===== config.mk =====
export PLATFORM = asap7
export DESIGN_NAME = perceptron_train_ctrl
export DESIGN_NICKNAME = d
export VERILOG_FILES = /design/src/rtl/perceptron_train_ctrl.sv
export SDC_FILE = /design/constraint.sdc
export NUM_CORES = 1
export LEC_CHECK = 0
export ABC_AREA = 1
export BUFFER_PORTS_ARGS = -buffer_cell BUFx2_ASAP7_75t_R
export CAP_MARGIN = 20
export CORE_MARGIN = 1.2
export CORE_UTILIZATION = 31
export CORNER = WC
export CTS_CLUSTER_DIAMETER = 8
export DETAILED_ROUTE_END_ITERATION = 6
export GPL_TIMING_DRIVEN = 0
export PLACE_DENSITY_LB_ADDON = 0.12
export SLEW_MARGIN = 40
export SYNTH_ARGS = -nofsm -noshare
export SYNTH_HDL_FRONTEND = slang
export SYNTH_SLANG_ARGS = --single-unit

===== constraint.sdc =====
# times in ps, capacitances in fF
create_clock -name clk -period 430 [get_ports clk]
set_input_delay 86 -clock clk [delete_from_list [all_inputs] [get_ports clk]]
set_output_delay 86 -clock clk [all_outputs]
set_load 2 [all_outputs]

===== src/rtl/perceptron_train_ctrl.sv =====
// Epoch-level training sequencer for a two-input perceptron datapath.
// Optional ERR_CNT_EN macro adds err_cnt, the update count of the last completed epoch.
module perceptron_train_ctrl #(
  parameter int N_SAMPLES = 4,
  parameter int ADDR_W    = 2,
  parameter int MAX_EPOCH = 15,
  parameter int EPOCH_W   = 4
) (
  input  logic               clk,
  input  logic               rst,
  input  logic               start,
  input  logic               mismatch,
  output logic [ADDR_W-1:0]  sample_addr,
  output logic               clr_w,
  output logic               ld_x,
  output logic               ld_t,
  output logic               ld_w,
  output logic               ld_b,
  output logic               busy,
  output logic               done,
  output logic               converged,
`ifdef ERR_CNT_EN
  output logic [ADDR_W:0]    err_cnt,
`endif
  output logic [EPOCH_W-1:0] epoch_cnt
);

  typedef enum logic [2:0] {
    S_IDLE, S_INIT, S_FETCH, S_EVAL, S_UPDATE, S_NEXT, S_CHECK, S_DONE
  } state_t;

  localparam logic [ADDR_W-1:0]  LAST_ADDR = ADDR_W'(N_SAMPLES - 1);
  localparam logic [EPOCH_W-1:0] MAX_E     = EPOCH_W'(MAX_EPOCH);

  state_t              state_q, state_d;
  logic [ADDR_W-1:0]   addr_q, addr_d;
  logic [EPOCH_W-1:0]  epoch_q, epoch_d;
  logic                changed_q, changed_d;
  logic                conv_q, conv_d;
  logic                clr_w_q, ld_x_q, ld_w_q, busy_q, done_q;
`ifdef ERR_CNT_EN
  logic [ADDR_W:0]     run_err_q, run_err_d;
  logic [ADDR_W:0]     err_q, err_d;
`endif

  always_comb begin
    state_d   = state_q;
    addr_d    = addr_q;
    epoch_d   = epoch_q;
    changed_d = changed_q;
    conv_d    = conv_q;
`ifdef ERR_CNT_EN
    run_err_d = run_err_q;
    err_d     = err_q;
`endif
    unique case (state_q)
      S_IDLE, S_DONE, S_INIT: begin
        // Run state is cleared on entry to INIT so the stale result vanishes as clr_w pulses.
        if (state_q == S_INIT || start) begin
          state_d   = (state_q == S_INIT) ? S_FETCH : S_INIT;
          addr_d    = '0;
          epoch_d   = '0;
          changed_d = 1'b0;
          conv_d    = 1'b0;
`ifdef ERR_CNT_EN
          run_err_d = '0;
          err_d     = '0;
`endif
        end
      end
      S_FETCH:  state_d = S_EVAL;
      S_EVAL:   state_d = mismatch ? S_UPDATE : S_NEXT;
      S_UPDATE: begin
        changed_d = 1'b1;
`ifdef ERR_CNT_EN
        run_err_d = run_err_q + 1'b1;
`endif
        state_d   = S_NEXT;
      end
      S_NEXT: begin
        if (addr_q == LAST_ADDR) begin
          addr_d  = '0;
          state_d = S_CHECK;
        end else begin
          addr_d  = addr_q + 1'b1;
          state_d = S_FETCH;
        end
      end
      S_CHECK: begin
        epoch_d = epoch_q + 1'b1;
`ifdef ERR_CNT_EN
        err_d     = run_err_q;
        run_err_d = '0;
`endif
        if (!changed_q) begin
          conv_d  = 1'b1;
          state_d = S_DONE;
        end else if (epoch_q + 1'b1 == MAX_E) begin
          conv_d  = 1'b0;
          state_d = S_DONE;
        end else begin
          changed_d = 1'b0;
          state_d   = S_FETCH;
        end
      end
      default: state_d = S_IDLE;
    endcase
  end

  // Strobes are decoded from the next state so they are registered yet still Moore-aligned.
  always_ff @(posedge clk) begin
    if (rst) begin
      state_q   <= S_IDLE;
      addr_q    <= '0;
      epoch_q   <= '0;
      changed_q <= 1'b0;
      conv_q    <= 1'b0;
      clr_w_q   <= 1'b0;
      ld_x_q    <= 1'b0;
      ld_w_q    <= 1'b0;
      busy_q    <= 1'b0;
      done_q    <= 1'b0;
`ifdef ERR_CNT_EN
      run_err_q <= '0;
      err_q     <= '0;
`endif
    end else begin
      state_q   <= state_d;
      addr_q    <= addr_d;
      epoch_q   <= epoch_d;
      changed_q <= changed_d;
      conv_q    <= conv_d;
      clr_w_q   <= (state_d == S_INIT);
      ld_x_q    <= (state_d == S_FETCH);
      ld_w_q    <= (state_d == S_UPDATE);
      busy_q    <= (state_d != S_IDLE) && (state_d != S_DONE);
      done_q    <= (state_d == S_DONE);
`ifdef ERR_CNT_EN
      run_err_q <= run_err_d;
      err_q     <= err_d;
`endif
    end
  end

  assign sample_addr = addr_q;
  assign epoch_cnt   = epoch_q;
  assign converged   = conv_q;
  assign clr_w       = clr_w_q;
  assign ld_x        = ld_x_q;
  assign ld_t        = ld_x_q;
  assign ld_w        = ld_w_q;
  assign ld_b        = ld_w_q;
  assign busy        = busy_q;
  assign done        = done_q;
`ifdef ERR_CNT_EN
  assign err_cnt     = err_q;
`endif

endmodule

===== asap7_excerpts/config.mk =====
# Excerpt of asap7/config.mk
# A value set with ?= is a default, which the design's own settings replace.
export DONT_USE_CELLS          = *x1p*_ASAP7* *xp*_ASAP7*
export DONT_USE_CELLS          += SDF* ICG*
export PLACE_DENSITY ?= 0.60
export MIN_ROUTING_LAYER       ?= M2
export MIN_CLK_ROUTING_LAYER   ?= M4
export MAX_ROUTING_LAYER       ?= M7

===== asap7_excerpts/tech.lef =====
# Excerpt of asap7/lef/asap7_tech_1x_201209.lef
LAYER M1
  TYPE ROUTING ;
  DIRECTION VERTICAL ;
  PITCH 0.036 ;
  WIDTH 0.018 ;
END M1
LAYER M2
  TYPE ROUTING ;
  DIRECTION HORIZONTAL ;
  WIDTH 0.018 ;
  PITCH 0.045 0.036 ;
END M2
LAYER M3
  TYPE ROUTING ;
  DIRECTION VERTICAL ;
  PITCH 0.036 ;
  WIDTH 0.018 ;
END M3
LAYER M4
  TYPE ROUTING ;
  DIRECTION HORIZONTAL ;
  PITCH 0.048 ;
  WIDTH 0.024 ;
END M4
LAYER M5
  TYPE ROUTING ;
  DIRECTION VERTICAL ;
  PITCH 0.048 ;
  WIDTH 0.024 ;
END M5
LAYER M6
  TYPE ROUTING ;
  DIRECTION HORIZONTAL ;
  PITCH 0.064 ;
  WIDTH 0.032 ;
END M6
LAYER M7
  TYPE ROUTING ;
  DIRECTION VERTICAL ;
  PITCH 0.064 ;
  WIDTH 0.032 ;
  TYPE ROUTING ;
  DIRECTION VERTICAL ;
END M7
# Excerpt of asap7/lef/asap7sc7p5t_28_R_1x_220121a.lef
SITE asap7sc7p5t
  CLASS CORE ;
  SIZE 0.054 BY 0.270 ;
END asap7sc7p5t

===== asap7_excerpts/setRC.tcl =====
# Excerpt of asap7/setRC.tcl
# Resistance in kohm and capacitance in fF, per um of wire. Final timing uses extracted values instead.
set_layer_rc -layer M2 -resistance 4.62311E-02 -capacitance 1.84542E-01
set_layer_rc -layer M3 -resistance 3.63251E-02 -capacitance 1.53955E-01
set_layer_rc -layer M4 -resistance 2.03083E-02 -capacitance 1.89434E-01
set_layer_rc -layer M5 -resistance 1.93005E-02 -capacitance 1.71593E-01
set_layer_rc -layer M6 -resistance 1.18619E-02 -capacitance 1.76146E-01
set_layer_rc -layer M7 -resistance 1.25311E-02 -capacitance 1.47030E-01
set_wire_rc -signal -resistance 3.23151E-02 -capacitance 1.73323E-01
set_wire_rc -clock -resistance 5.13971E-02 -capacitance 1.44549E-01

===== asap7_excerpts/cells.lib =====
/* An excerpt, not the whole library; the values are those that the flow read. Cells: for some kinds
   of gate, the type with the most instances after synthesis of run 1. Some cells of the worst setup
   path after synthesis of run 1 are included. Some of that path's arcs have their delay table, with
   only the index points near the path's slews and loads. All files have the units and conditions of
   the first. Other cells, attributes and tables are omitted. */
/* asap7/lib/NLDM/asap7sc7p5t_INVBUF_RVT_SS_nldm_220122.lib.gz */
library (asap7sc7p5t_INVBUF_RVT_SS_nldm_211120) {
  delay_model : table_lookup;
  capacitive_load_unit (1,ff);
  leakage_power_unit : "1pW";
  time_unit : "1ps";
  voltage_unit : "1V";
  nom_temperature : 100;
  nom_voltage : 0.63;
  operating_conditions (PVT_0P63V_100C) {
    process : 1;
    temperature : 100;
    voltage : 0.63;
  }
  lu_table_template (delay_template_7x7_x1) {
    variable_1 : input_net_transition;
    variable_2 : total_output_net_capacitance;
  }
  cell (INVx1_ASAP7_75t_R) {
    area : 0.04374;
    leakage_power () {
      value : 707.158;
    }
    pin (Y) {
      direction : output;
      function : "!A";
    }
    pin (A) {
      direction : input;
      capacitance : 0.578766;
    }
  }
  cell (INVx4_ASAP7_75t_R) {
    area : 0.08748;
    pin (Y) {
      direction : output;
      function : "!A";
      timing () {
        related_pin : "A";
        timing_sense : negative_unate;
        timing_type : combinational;
        cell_rise (delay_template_7x7_x1) {
          index_1 ("80, 160");
          index_2 ("2.88, 5.76, 11.52");
          values ( \
            "25.3503, 34.9555, 49.2317", \
            "33.1468, 46.2314, 66.203" \
          );
        }
      }
    }
    pin (A) {
      direction : input;
      capacitance : 2.17094;
    }
  }
}
/* asap7/lib/NLDM/asap7sc7p5t_SEQ_RVT_SS_nldm_220123.lib */
library (asap7sc7p5t_SEQ_RVT_SS_nldm_220123) {
  lu_table_template (delay_template_7x7) {
    variable_1 : input_net_transition;
    variable_2 : total_output_net_capacitance;
  }
  cell (DFFHQNx1_ASAP7_75t_R) {
    area : 0.2916;
    leakage_power () {
      value : 3148.24;
    }
    pin (QN) {
      direction : output;
      function : "IQN";
      timing () {
        related_pin : "CLK";
        timing_sense : non_unate;
        timing_type : rising_edge;
        cell_fall (delay_template_7x7) {
          index_1 ("5, 10, 20");
          index_2 ("5.76, 11.52");
          values ( \
            "109.369, 140.568", \
            "111.196, 142.39", \
            "114.813, 145.952" \
          );
        }
      }
    }
    pin (CLK) {
      direction : input;
      capacitance : 0.446638;
    }
    pin (D) {
      direction : input;
      capacitance : 0.524726;
    }
    ff (IQN,IQNN) {
      clocked_on : "CLK";
      next_state : "!D";
    }
  }
}
/* asap7/lib/NLDM/asap7sc7p5t_SIMPLE_RVT_SS_nldm_211120.lib.gz */
library (asap7sc7p5t_SIMPLE_RVT_SS_nldm_211120) {
  lu_table_template (delay_template_7x7_x1) {
    variable_1 : input_net_transition;
    variable_2 : total_output_net_capacitance;
  }
  cell (AND2x4_ASAP7_75t_R) {
    area : 0.1458;
    pin (Y) {
      direction : output;
      function : "(A * B)";
      timing () {
        related_pin : "B";
        timing_sense : positive_unate;
        timing_type : combinational;
        cell_rise (delay_template_7x7_x1) {
          index_1 ("10, 20, 40");
          index_2 ("2.88, 5.76");
          values ( \
            "28.371, 33.9928", \
            "31.7077, 37.3114", \
            "37.8685, 43.4613" \
          );
        }
      }
    }
    pin (A) {
      direction : input;
      capacitance : 0.952813;
    }
    pin (B) {
      direction : input;
      capacitance : 0.914873;
    }
  }
  cell (AND3x4_ASAP7_75t_R) {
    area : 0.20412;
    pin (Y) {
      direction : output;
      function : "(A * B * C)";
      timing () {
        related_pin : "A";
        timing_sense : positive_unate;
        timing_type : combinational;
        cell_rise (delay_template_7x7_x1) {
          index_1 ("20, 40, 80");
          index_2 ("2.88, 5.76, 11.52");
          values ( \
            "40.7052, 47.2718, 58.257", \
            "46.9814, 53.5796, 64.6785", \
            "57.0267, 63.645, 74.8186" \
          );
        }
      }
    }
    pin (A) {
      direction : input;
      capacitance : 0.929651;
    }
    pin (B) {
      direction : input;
      capacitance : 0.88764;
    }
    pin (C) {
      direction : input;
      capacitance : 0.919501;
    }
  }
  cell (NAND2x1_ASAP7_75t_R) {
    area : 0.08748;
    leakage_power () {
      value : 1019.9;
    }
    pin (Y) {
      direction : output;
      function : "(!A) + (!B)";
    }
    pin (A) {
      direction : input;
      capacitance : 0.924899;
    }
    pin (B) {
      direction : input;
      capacitance : 0.924444;
    }
  }
  cell (NAND2x2_ASAP7_75t_R) {
    area : 0.1458;
    pin (Y) {
      direction : output;
      function : "(!A) + (!B)";
      timing () {
        related_pin : "B";
        timing_sense : negative_unate;
        timing_type : combinational;
        cell_rise (delay_template_7x7_x1) {
          index_1 ("20, 40, 80");
          index_2 ("5.76, 11.52");
          values ( \
            "32.0957, 50.7864", \
            "39.4848, 58.0699", \
            "52.8463, 73.075" \
          );
        }
      }
    }
    pin (A) {
      direction : input;
      capacitance : 1.79122;
    }
    pin (B) {
      direction : input;
      capacitance : 1.91095;
    }
  }
  cell (NOR2x2_ASAP7_75t_R) {
    area : 0.1458;
    pin (Y) {
      direction : output;
      function : "(!A * !B)";
      timing () {
        related_pin : "B";
        timing_sense : negative_unate;
        timing_type : combinational;
        cell_fall (delay_template_7x7_x1) {
          index_1 ("20, 40, 80");
          index_2 ("1.44, 2.88");
          values ( \
            "15.6109, 19.4243", \
            "20.764, 25.9905", \
            "28.0662, 35.3628" \
          );
        }
      }
    }
    pin (A) {
      direction : input;
      capacitance : 1.81013;
    }
    pin (B) {
      direction : input;
      capacitance : 1.92722;
    }
  }
}

Word-level counts from Yosys, hierarchy flattened
Index checks and enable logic that the tools add are counted.

operators by class
  muxes and demuxes = 19
  reduce and logical (&&, ||, !) cells = 12
  equal/unequal tests = 16
  $add $sub $neg = 2

operators with widths
  cell                                                 count
  equality test 3 bit, second input constant           6
  case mux 3 bit (6 select lines)                      1
  two-way mux 3 bit                                    4
  equality test 3 x 2 -> 1 bit, second input constant  3
  case mux 4 bit (2 select lines)                      1
  equality test 3 x 1 -> 1 bit, second input constant  2
  two-way mux 1 bit                                    6
  two-way mux 2 bit                                    3
  != test 3 bit, second input constant                 2
  AND reduction 2 bit                                  3
  nonzero test 3 bit                                   2
  adder 4 x 1 -> 4 bit, second input constant          1
  equality test 4 bit, second input constant           1
  two-way mux 4 bit                                    1
  case mux 2 bit (2 select lines)                      1
  nonzero test 2 bit                                   2
  zero test 3 bit                                      1
  case mux 1 bit (3 select lines)                      1
  AND reduction 3 bit                                  1
  OR reduction 3 bit                                   1
  adder 2 x 1 -> 2 bit, second input constant          1
  equality test 2 bit, second input constant           1
  != test 2 bit, second input constant                 1
  case mux 1 bit (2 select lines)                      1
  2 further kinds                                      2

word-level totals
  output and inout bits = 14
  register bits after elaboration = 16
  bits of input ports = 4
  logic and storage cells = 59

Depth between registers and ports, before layout
Gate-level depths: netlist of run 1.

  depth in word-level cells = 7
  depth in mapped cells = 8
  mapped depth without buffers = 8

Worst setup path after synthesis of run 1
Ideal clock, no wire load.

  path type = reg2reg
  start = register state_q[0]
  end = register ld_x_q, in the netlist ld_t
  data required time = 401.5 ps
  stages on the path, launching flop included = 8
  path buffers = 0
  setup slack = 63.4 ps
  data arrival time = 338.1 ps
  setup time = 28.5 ps
  clock period less this slack = 366.6 ps
  cell sequence = DFFHQNx1 INVx4 NOR2x2 NAND2x2 NOR2x2 NOR2x2 AND2x4 AND3x4

between the ends
  cells in the longest elaborated chain, start to end = 5
  elaborated cells between the ends (all ways) = 14
  those cells by class = eq/ne: 8; mux: 3; reduce/logical: 3

ends and longest elaborated chain
  element                                                line        source
  start, declared                                        35          state_t state_q, state_d;
  start signal, assigned                                 128         state_q <= state_d;
  equality test 3 x 1 -> 1 bit                           56, 59, 60
  two-way mux 2 bit or logical OR 1 bit (tied branches)  60, 59
  two-way mux 3 bit                                      59          if (state_q == S_INIT || start) begin
  case mux 3 bit (6 select lines) *                      56          unique case (state_q)
  equality test 3 x 2 -> 1 bit *                         134         ld_x_q <= (state_d == S_FETCH);
  end signal, assigned                                   134
  end, declared                                          40          logic clr_w_q, ld_x_q, ld_w_q, busy_q, done_q;

Mark *: on every way between the ends. The rest lies on a longest branch, timed or not.
A chain may end at the register's enable or synchronous reset.

Worst setup path in the final report of run 1
Ends and elaborated chain as after synthesis.

The excerpt's cells in the synthesized netlist of run 1
instances and area
  cell                           count  area of all instances (um^2)
  INVx1                          18     0.787
  DFFHQNx1                       16     4.666
  NAND2x1                        14     1.225
  NOR2x2                         6      0.875
  NAND2x2                        3      0.437
  INVx4                          2      0.175
  AND3x4                         1      0.204
  AND2x4                         1      0.146
  types not in the excerpt (17)  66     6.532
  all cells                      127    15.047

Slew, load and delay along the worst setup path after synthesis of run 1
Ideal clock, no wire load.

launch
  path type = reg2reg
  clock arrival at the launching flip-flop = 0.0 ps

arcs
  cell      timing arc  transitions   slew at the input (ps)  load (fF)  cell delay (ps)  output arrival (ps)
  DFFHQNx1  CLK -> QN   rise -> fall  0.0                     6.42       111.1            111.1
  INVx4     A -> Y      fall -> rise  87.6                    3.84       29.4             140.5
  NOR2x2    B -> Y      rise -> fall  36.4                    2.85       24.7             165.2
  NAND2x2   B -> Y      fall -> rise  44.3                    6.60       43.7             208.9
  NOR2x2    A -> Y      rise -> fall  57.8                    3.69       35.4             244.3
  NOR2x2    B -> Y      fall -> rise  36.1                    1.84       21.6             265.9
  AND2x4    B -> Y      rise -> rise  27.2                    4.00       36.1             302.0
  AND3x4    A -> Y      rise -> rise  22.3                    0.52       36.1             338.1

end of the path
  data arrival time = 338.1 ps
  data required time = 401.5 ps
  setup slack = 63.4 ps

==> results of run 1 <==
[placed cells by master (no fill, tap or decap), drive strengths merged]
master	count
AOI21	9
AND3	2
DFFHQN	16
OA21	6
NAND2	17
INV	27
AO21	8
OR3	1
OAI21	8
BUF	24
AND2	7
NOR3	1
XNOR2	1
NAND3	1
NOR2	18
OAI22	1
[how the worst max path moves through the flow]
stage	from	to
2_1_floorplan	state_q[0]	ld_t
3_3_place_gp	state_q[0]	ld_t
3_5_place_dp	state_q[0]	ld_t
4_1_cts	state_q[0]	ld_t
5_1_grt	state_q[0]	ld_t
6_report	state_q[0]	ld_t
[layout make-up]
class,instances,share of cell area (%)
Tap cell,50,8.10
Timing Repair Buffer,16,6.48
Clock buffer,4,1.86
Buffer,4,2.02
Multi-Input combinational cell,80,47.8
Inverter,27,7.85
Sequential cell,16,25.9
[stage by stage]
step	utilization (%)	total power, mW	worst slack [ps]	hold WS, ps
after floorplan	-	0.128	63.4	96.2
after global placement	37.9	0.139	41.3	98.4
after detailed placement	37.9	0.139	41.6	100
after CTS	38.6	0.159	39.6	46.8
after global routing	38.6	0.165	27.5	46.6
final	38.6	0.157	43.5	48.1
[flip-flops by register name, summed over array words and instances, names as in the netlist]
name / cells
changed_q: 1
converged: 1
sample_addr: 2
epoch_cnt: 4
ld_b: 1
ld_t: 1
busy: 1
clr_w: 1
done: 1
state_q: 3
[worst register-to-register path: stages (launching register included)]
cell,delay (ps)
DFFHQNx1,129
INVx4,33
NOR2x2,26
NAND2x2,47
NOR2x2,40
NOR2x2,24
AND2x4,37
AND3x4,37
[power groups by stage]
| stage | sequential, mW | clock [mW] | combinational (mW) |
|---|---|---|---|
| 3_5_place_dp | 0.0538 | 0 | 0.0855 |
| 4_1_cts | 0.0521 | 0.0211 | 0.0856 |
| 3_3_place_gp | 0.0538 | 0 | 0.0855 |
| 5_1_grt | 0.0525 | 0.0223 | 0.0899 |
| 6_report | 0.0520 | 0.0205 | 0.0845 |
| 2_1_floorplan | 0.0533 | 0 | 0.0746 |
[routing by layer]
layer  part of all wire, %  up-vias
M4                     5.7       15
M5                     3.7        0
M7                       0        -
M2                      43      511
M6                       0        0
M1                       -      426
M3                      47       32
[logic make-up after synthesis]
family	after synthesis	synth area share, %
AOI/OAI and AO/OA	32	23.1
and+or+nand+nor	47	32.9
DFF	16	31.0
buffers and inverters	31	11.8
xor gates and xnor gates	1	1.16
==> key figures, run 1 <==
Clock tree
  – Post-CTS resize count: 0
  – Hold-fix buffers, CTS: 0
  – Num CTS Buffers: 3
  – Clock root buffer: BUFx2
  – H-tree Lvls: 1
  – Post-CTS setup buffers: 0
  – Clk sink count: 16
  – Clock transition at path regs: 47 ps
  – Worst-Skew Late Latency: 66 ps
  – Clock Path Buffers: 2
  – CTS tree: done

Detailed routing
  – Remaining DRCs: 0
  – Via Count: 984
  – Initial drt markers: 7
  – Wire per inst: 1.24 um
  – DR WL M3: 115 um
  – DRT M2 WL: 105 um
  – M4 wire length: 14 um
  – Post-DRT Antenna Nets: 0
  – Detailed Routing Iterations Pass 1: 2
  – DR vias/cell: 4.99
  – Final WL: 245 um

Global routing
  – First-pass GRT wire length: 436 um
  – GR Util M2: 8.38%
  – Busiest grt layer: M2
  – Largest net degree at the start of global routing: 10
  – Vias in the first global route: 987
  – GR Util M3: 7.33%
  – GRT overflow: 0
  – GRT Resource Usage Total: 3.89%
  – GR Layer Usage M4: 1.59%

Power
  – VDD IR max: 1430 uV
  – Sw Pwr: 67.9 uW
  – Switch share: 43.2%
  – Gate power share: 53.8%
  – Sequential share of power: 33.2%
  – PD cells: 8720 nW/um^2
  – Clock Power Share: 13.0%
  – Leakage: 233 nW
  – Int Pwr: 88.9 uW

Floorplanning
  – Die footprint: 87.7 um^2
  – IO Pins: 18
  – Initial Util: 32.3%
  – Core ar.: 46.7 um^2
  – Row count: 25
  – Die Span Y: 9.37 um
  – Die X: 9.37 um

STA
  – Final TNS setup: 0 ps
  – Final hold viol count: 0
  – Final Max Tran Viols: 0
  – Unrepaired setup endpoints after global routing: false
  – Fin Clk Skew: 5.15 ps
  – Relative slew slack: 63.1%
  – Final setup fails: 0
  – F_max: 2.59 GHz
  – Tcrit/Tclk final: 89.9%
  – Min cycle time layout: 386 ps
  – Least-Margin Pin Slew: 118 ps

Synth
  – Yosys top cell area share: 31.0%
  – Cell taking the most area after synthesis: DFFHQNx1
  – Synthesized instance count: 127
  – Main area contributors after synthesis: DFFHQNx1 (31%), NAND2x1 (8.1%), AOI21x1 (7.0%)
  – Dominant synthesized flop cell: DFFHQNx1
  – Top-count cell post-synth: INVx1
  – #FFs+latches synth: 16
  – Synth warn: 1
  – Most instantiated cells after synthesis: INVx1 (18), DFFHQNx1 (16), NAND2x1 (14)
  – Asr flop ratio synth: 0%
  – Mapped Nets: 131
  – Syn avg cell area: 0.118 um^2
  – Synth cell types: 25
  – Register area share after synthesis: 31.0%
  – Cell Area, Synth: 15.0 um^2

Critical path
  – Cells on worst reg2reg path: 7
  – R2R Path End: ld_t
  – Crit end category: flop
  – Req. time, crit path: 481 ps
  – Crit-path leading delay family: simple AND/OR/NAND/NOR gates
  – Startpoint types: flop
  – CP dominant cell by count: NOR2x2
  – CP max FO: 7
  – CP peak stage delay: 129 ps
  – Cell Chain, Critical Path: INVx4 > NOR2x2 > NAND2x2 > NOR2x2 > NOR2x2 > AND2x4 > AND3x4
  – FF-to-FF Start: state_q[0]
  – Critical path buffers and inverters: 1
  – Crit path depth: 7
  – Crit Path Category: flop to flop
  – Slowest CP cell: DFFHQNx1
  – Reg2reg setup slack: 44 ps
  – Crit path DAT: 438 ps

Cells and area
  – Share of cells above drive strength 1: 39.5%
  – Fin nets: 152
  – Area grow syn2layout: 19.7%
  – Area of the multi-input gates: 8.60 um^2
  – Non-Filler Instances: 197
  – FILL cells: 257
  – Final instance area: 18.0 um^2
  – Inserted Diodes: 0
  – Register area: 4.67 um^2

Job
  – Max-cap viol count: 0

Run status
  – Status: completed

Min path
  – Min-delay src: rst
  – Min-delay worst type: input pin to flop
  – Hold EP: changed_q
  – Hold path depth: 2

Placement
  – DPL Wire Length: 212 um
  – Post-place instance area: 17.7 um^2
  – Placer congestion estimate: 0.501
  – PortBufs: 16
  – Placed cells: 193
(Power assumes the default switching activity.)
==> inputs of run 2 (changes only) <==
Settings changed: CORE_UTILIZATION 31 to 45.
==> key figures, run 2 (synthesis results as in run 1) <==
Placement
  – DPL Wire Length: 198 um
  – PortBufs: 16
  – Post-place instance area: 17.4 um^2
  – Placer congestion estimate: 0.466

STA
  – Final TNS setup: 0 ps
  – Least-Margin Pin Slew: 121 ps
  – Unrepaired setup endpoints after global routing: false
  – Final Max Tran Viols: 0
  – Fin Clk Skew: 5.85 ps
  – Final hold viol count: 0
  – Min cycle time layout: 387 ps
  – Tcrit/Tclk final: 90.0%
  – Relative slew slack: 62.2%
  – F_max: 2.58 GHz
  – Final setup fails: 0

Clock tree
  – Hold-fix buffers, CTS: 0
  – Worst-Skew Late Latency: 65 ps
  – Clock transition at path regs: 45 ps
  – Clock Path Buffers: 2
  – Num CTS Buffers: 3
  – Clk sink count: 16
  – Clock root buffer: BUFx2
  – CTS tree: done
  – Post-CTS resize count: 0
  – H-tree Lvls: 1
  – Post-CTS setup buffers: 0

Detailed routing
  – DR vias/cell: 5.40
  – Detailed Routing Iterations Pass 1: 2
  – Initial drt markers: 4
  – DR WL M3: 106 um
  – Final WL: 231 um
  – DRT M2 WL: 99 um
  – Post-DRT Antenna Nets: 0
  – Via Count: 1,010
  – Wire per inst: 1.24 um
  – Remaining DRCs: 0
  – M4 wire length: 13 um

Cells and area
  – Share of cells above drive strength 1: 39.5%
  – Most frequent cells in the layout: BUFx2 (22), INVx1 (18), DFFHQNx1 (16), NAND2x1 (14), NOR2x1 (12)
  – Commonest non-fill, non-tap cell in the layout: BUFx2
  – Largest register FFs: 4
  – Final instance area: 17.7 um^2
  – FILL cells: 183
  – Area grow syn2layout: 17.7%
  – Inserted Diodes: 0
  – Fin nets: 152

Floorplanning
  – Die X: 8.18 um
  – Core ar.: 30.9 um^2
  – IO Pins: 18
  – Die Span Y: 8.18 um
  – Die footprint: 66.9 um^2
  – Row count: 20
  – Initial Util: 48.7%

Min path
  – Hold path depth: 2
  – Min-delay src: rst
  – Hold EP: epoch_cnt[1]
  – Min-delay worst type: input pin to flop

Critical path
  – Startpoint types: flop
  – Req. time, crit path: 480 ps
  – Crit Path Category: flop to flop
  – Crit end category: flop
  – Reg2reg setup slack: 43 ps
  – FF-to-FF Start: state_q[0]
  – CP max FO: 7
  – Cells on worst reg2reg path: 7
  – Crit path DAT: 437 ps
  – R2R Path End: ld_t

Run status
  – Status: completed

Job
  – Max-cap viol count: 0

Power
  – VDD IR max: 6230 uV
  – Leakage: 233 nW
  – PD cells: 8850 nW/um^2

Global routing
  – Vias in the first global route: 967
  – GRT Resource Usage Total: 4.53%
  – Largest net degree at the start of global routing: 10
  – First-pass GRT wire length: 393 um
  – GRT overflow: 0
-- run 2: worst max-delay path: stages (launching register included) --
cell and delay [ps]:
DFFHQNx1 129, INVx4 31, NOR2x2 26, NAND2x2 47, NOR2x2 40, NOR2x2 23
AND2x4 37, AND3x4 37
-- run 2: per-stage QoR --
stage / hold slack, ps / power [mW] / setup slack [ps] / util (%) / cells
2_1_floorplan: 96.2 / 0.128 / 63.4 / - / 127
3_3_place_gp: 96.3 / 0.138 / 43.0 / 56.2 / 183
3_5_place_dp: 99.0 / 0.139 / 42.1 / 56.2 / 183
4_1_cts: 47.2 / 0.158 / 41.8 / 57.3 / 187
5_1_grt: 47.6 / 0.164 / 27.4 / 57.3 / 187
6_report: 48.9 / 0.157 / 43.1 / 57.3 / 187
-- run 2: worst max-delay path by stage --
| stage | from | endpoint | cells after the start |
|---|---|---|---|
| floorplan | state_q[0] | ld_t | 7 |
| global placement | state_q[0] | ld_t | 7 |
| detailed placement | state_q[0] | ld_t | 7 |
| CTS | state_q[0] | ld_t | 7 |
| global route | state_q[0] | ld_t | 7 |
| finish | state_q[0] | ld_t | 7 |
-- run 2: cell type report --
type / count / area, um^2 / share of cell area, %
multi-input cells: 80 / 8.60 / 48.6
flip-flops and latches: 16 / 4.67 / 26.3
inverters: 27 / 1.41 / 7.98
repair buffers: 16 / 1.17 / 6.58
well taps: 40 / 1.17 / 6.58
plain buffers: 4 / 0.365 / 2.06
clock buffers: 4 / 0.335 / 1.89
-- run 2: routing by layer --
metal	up-vias	track usage (%)	share of wire (%)
M1	425	-	-
M2	532	10.1	43
M3	41	8.64	46
M4	12	1.53	5.6
M5	0	1.97	4.3
M6	0	0	0
M7	-	0	0
-- run 2: power by group --
group | switching (mW) | internal [mW]
registers | 0.00655 | 0.0455
logic | 0.0499 | 0.0345
clock network | 0.0113 | 0.00889
total | 0.0677 | 0.0889
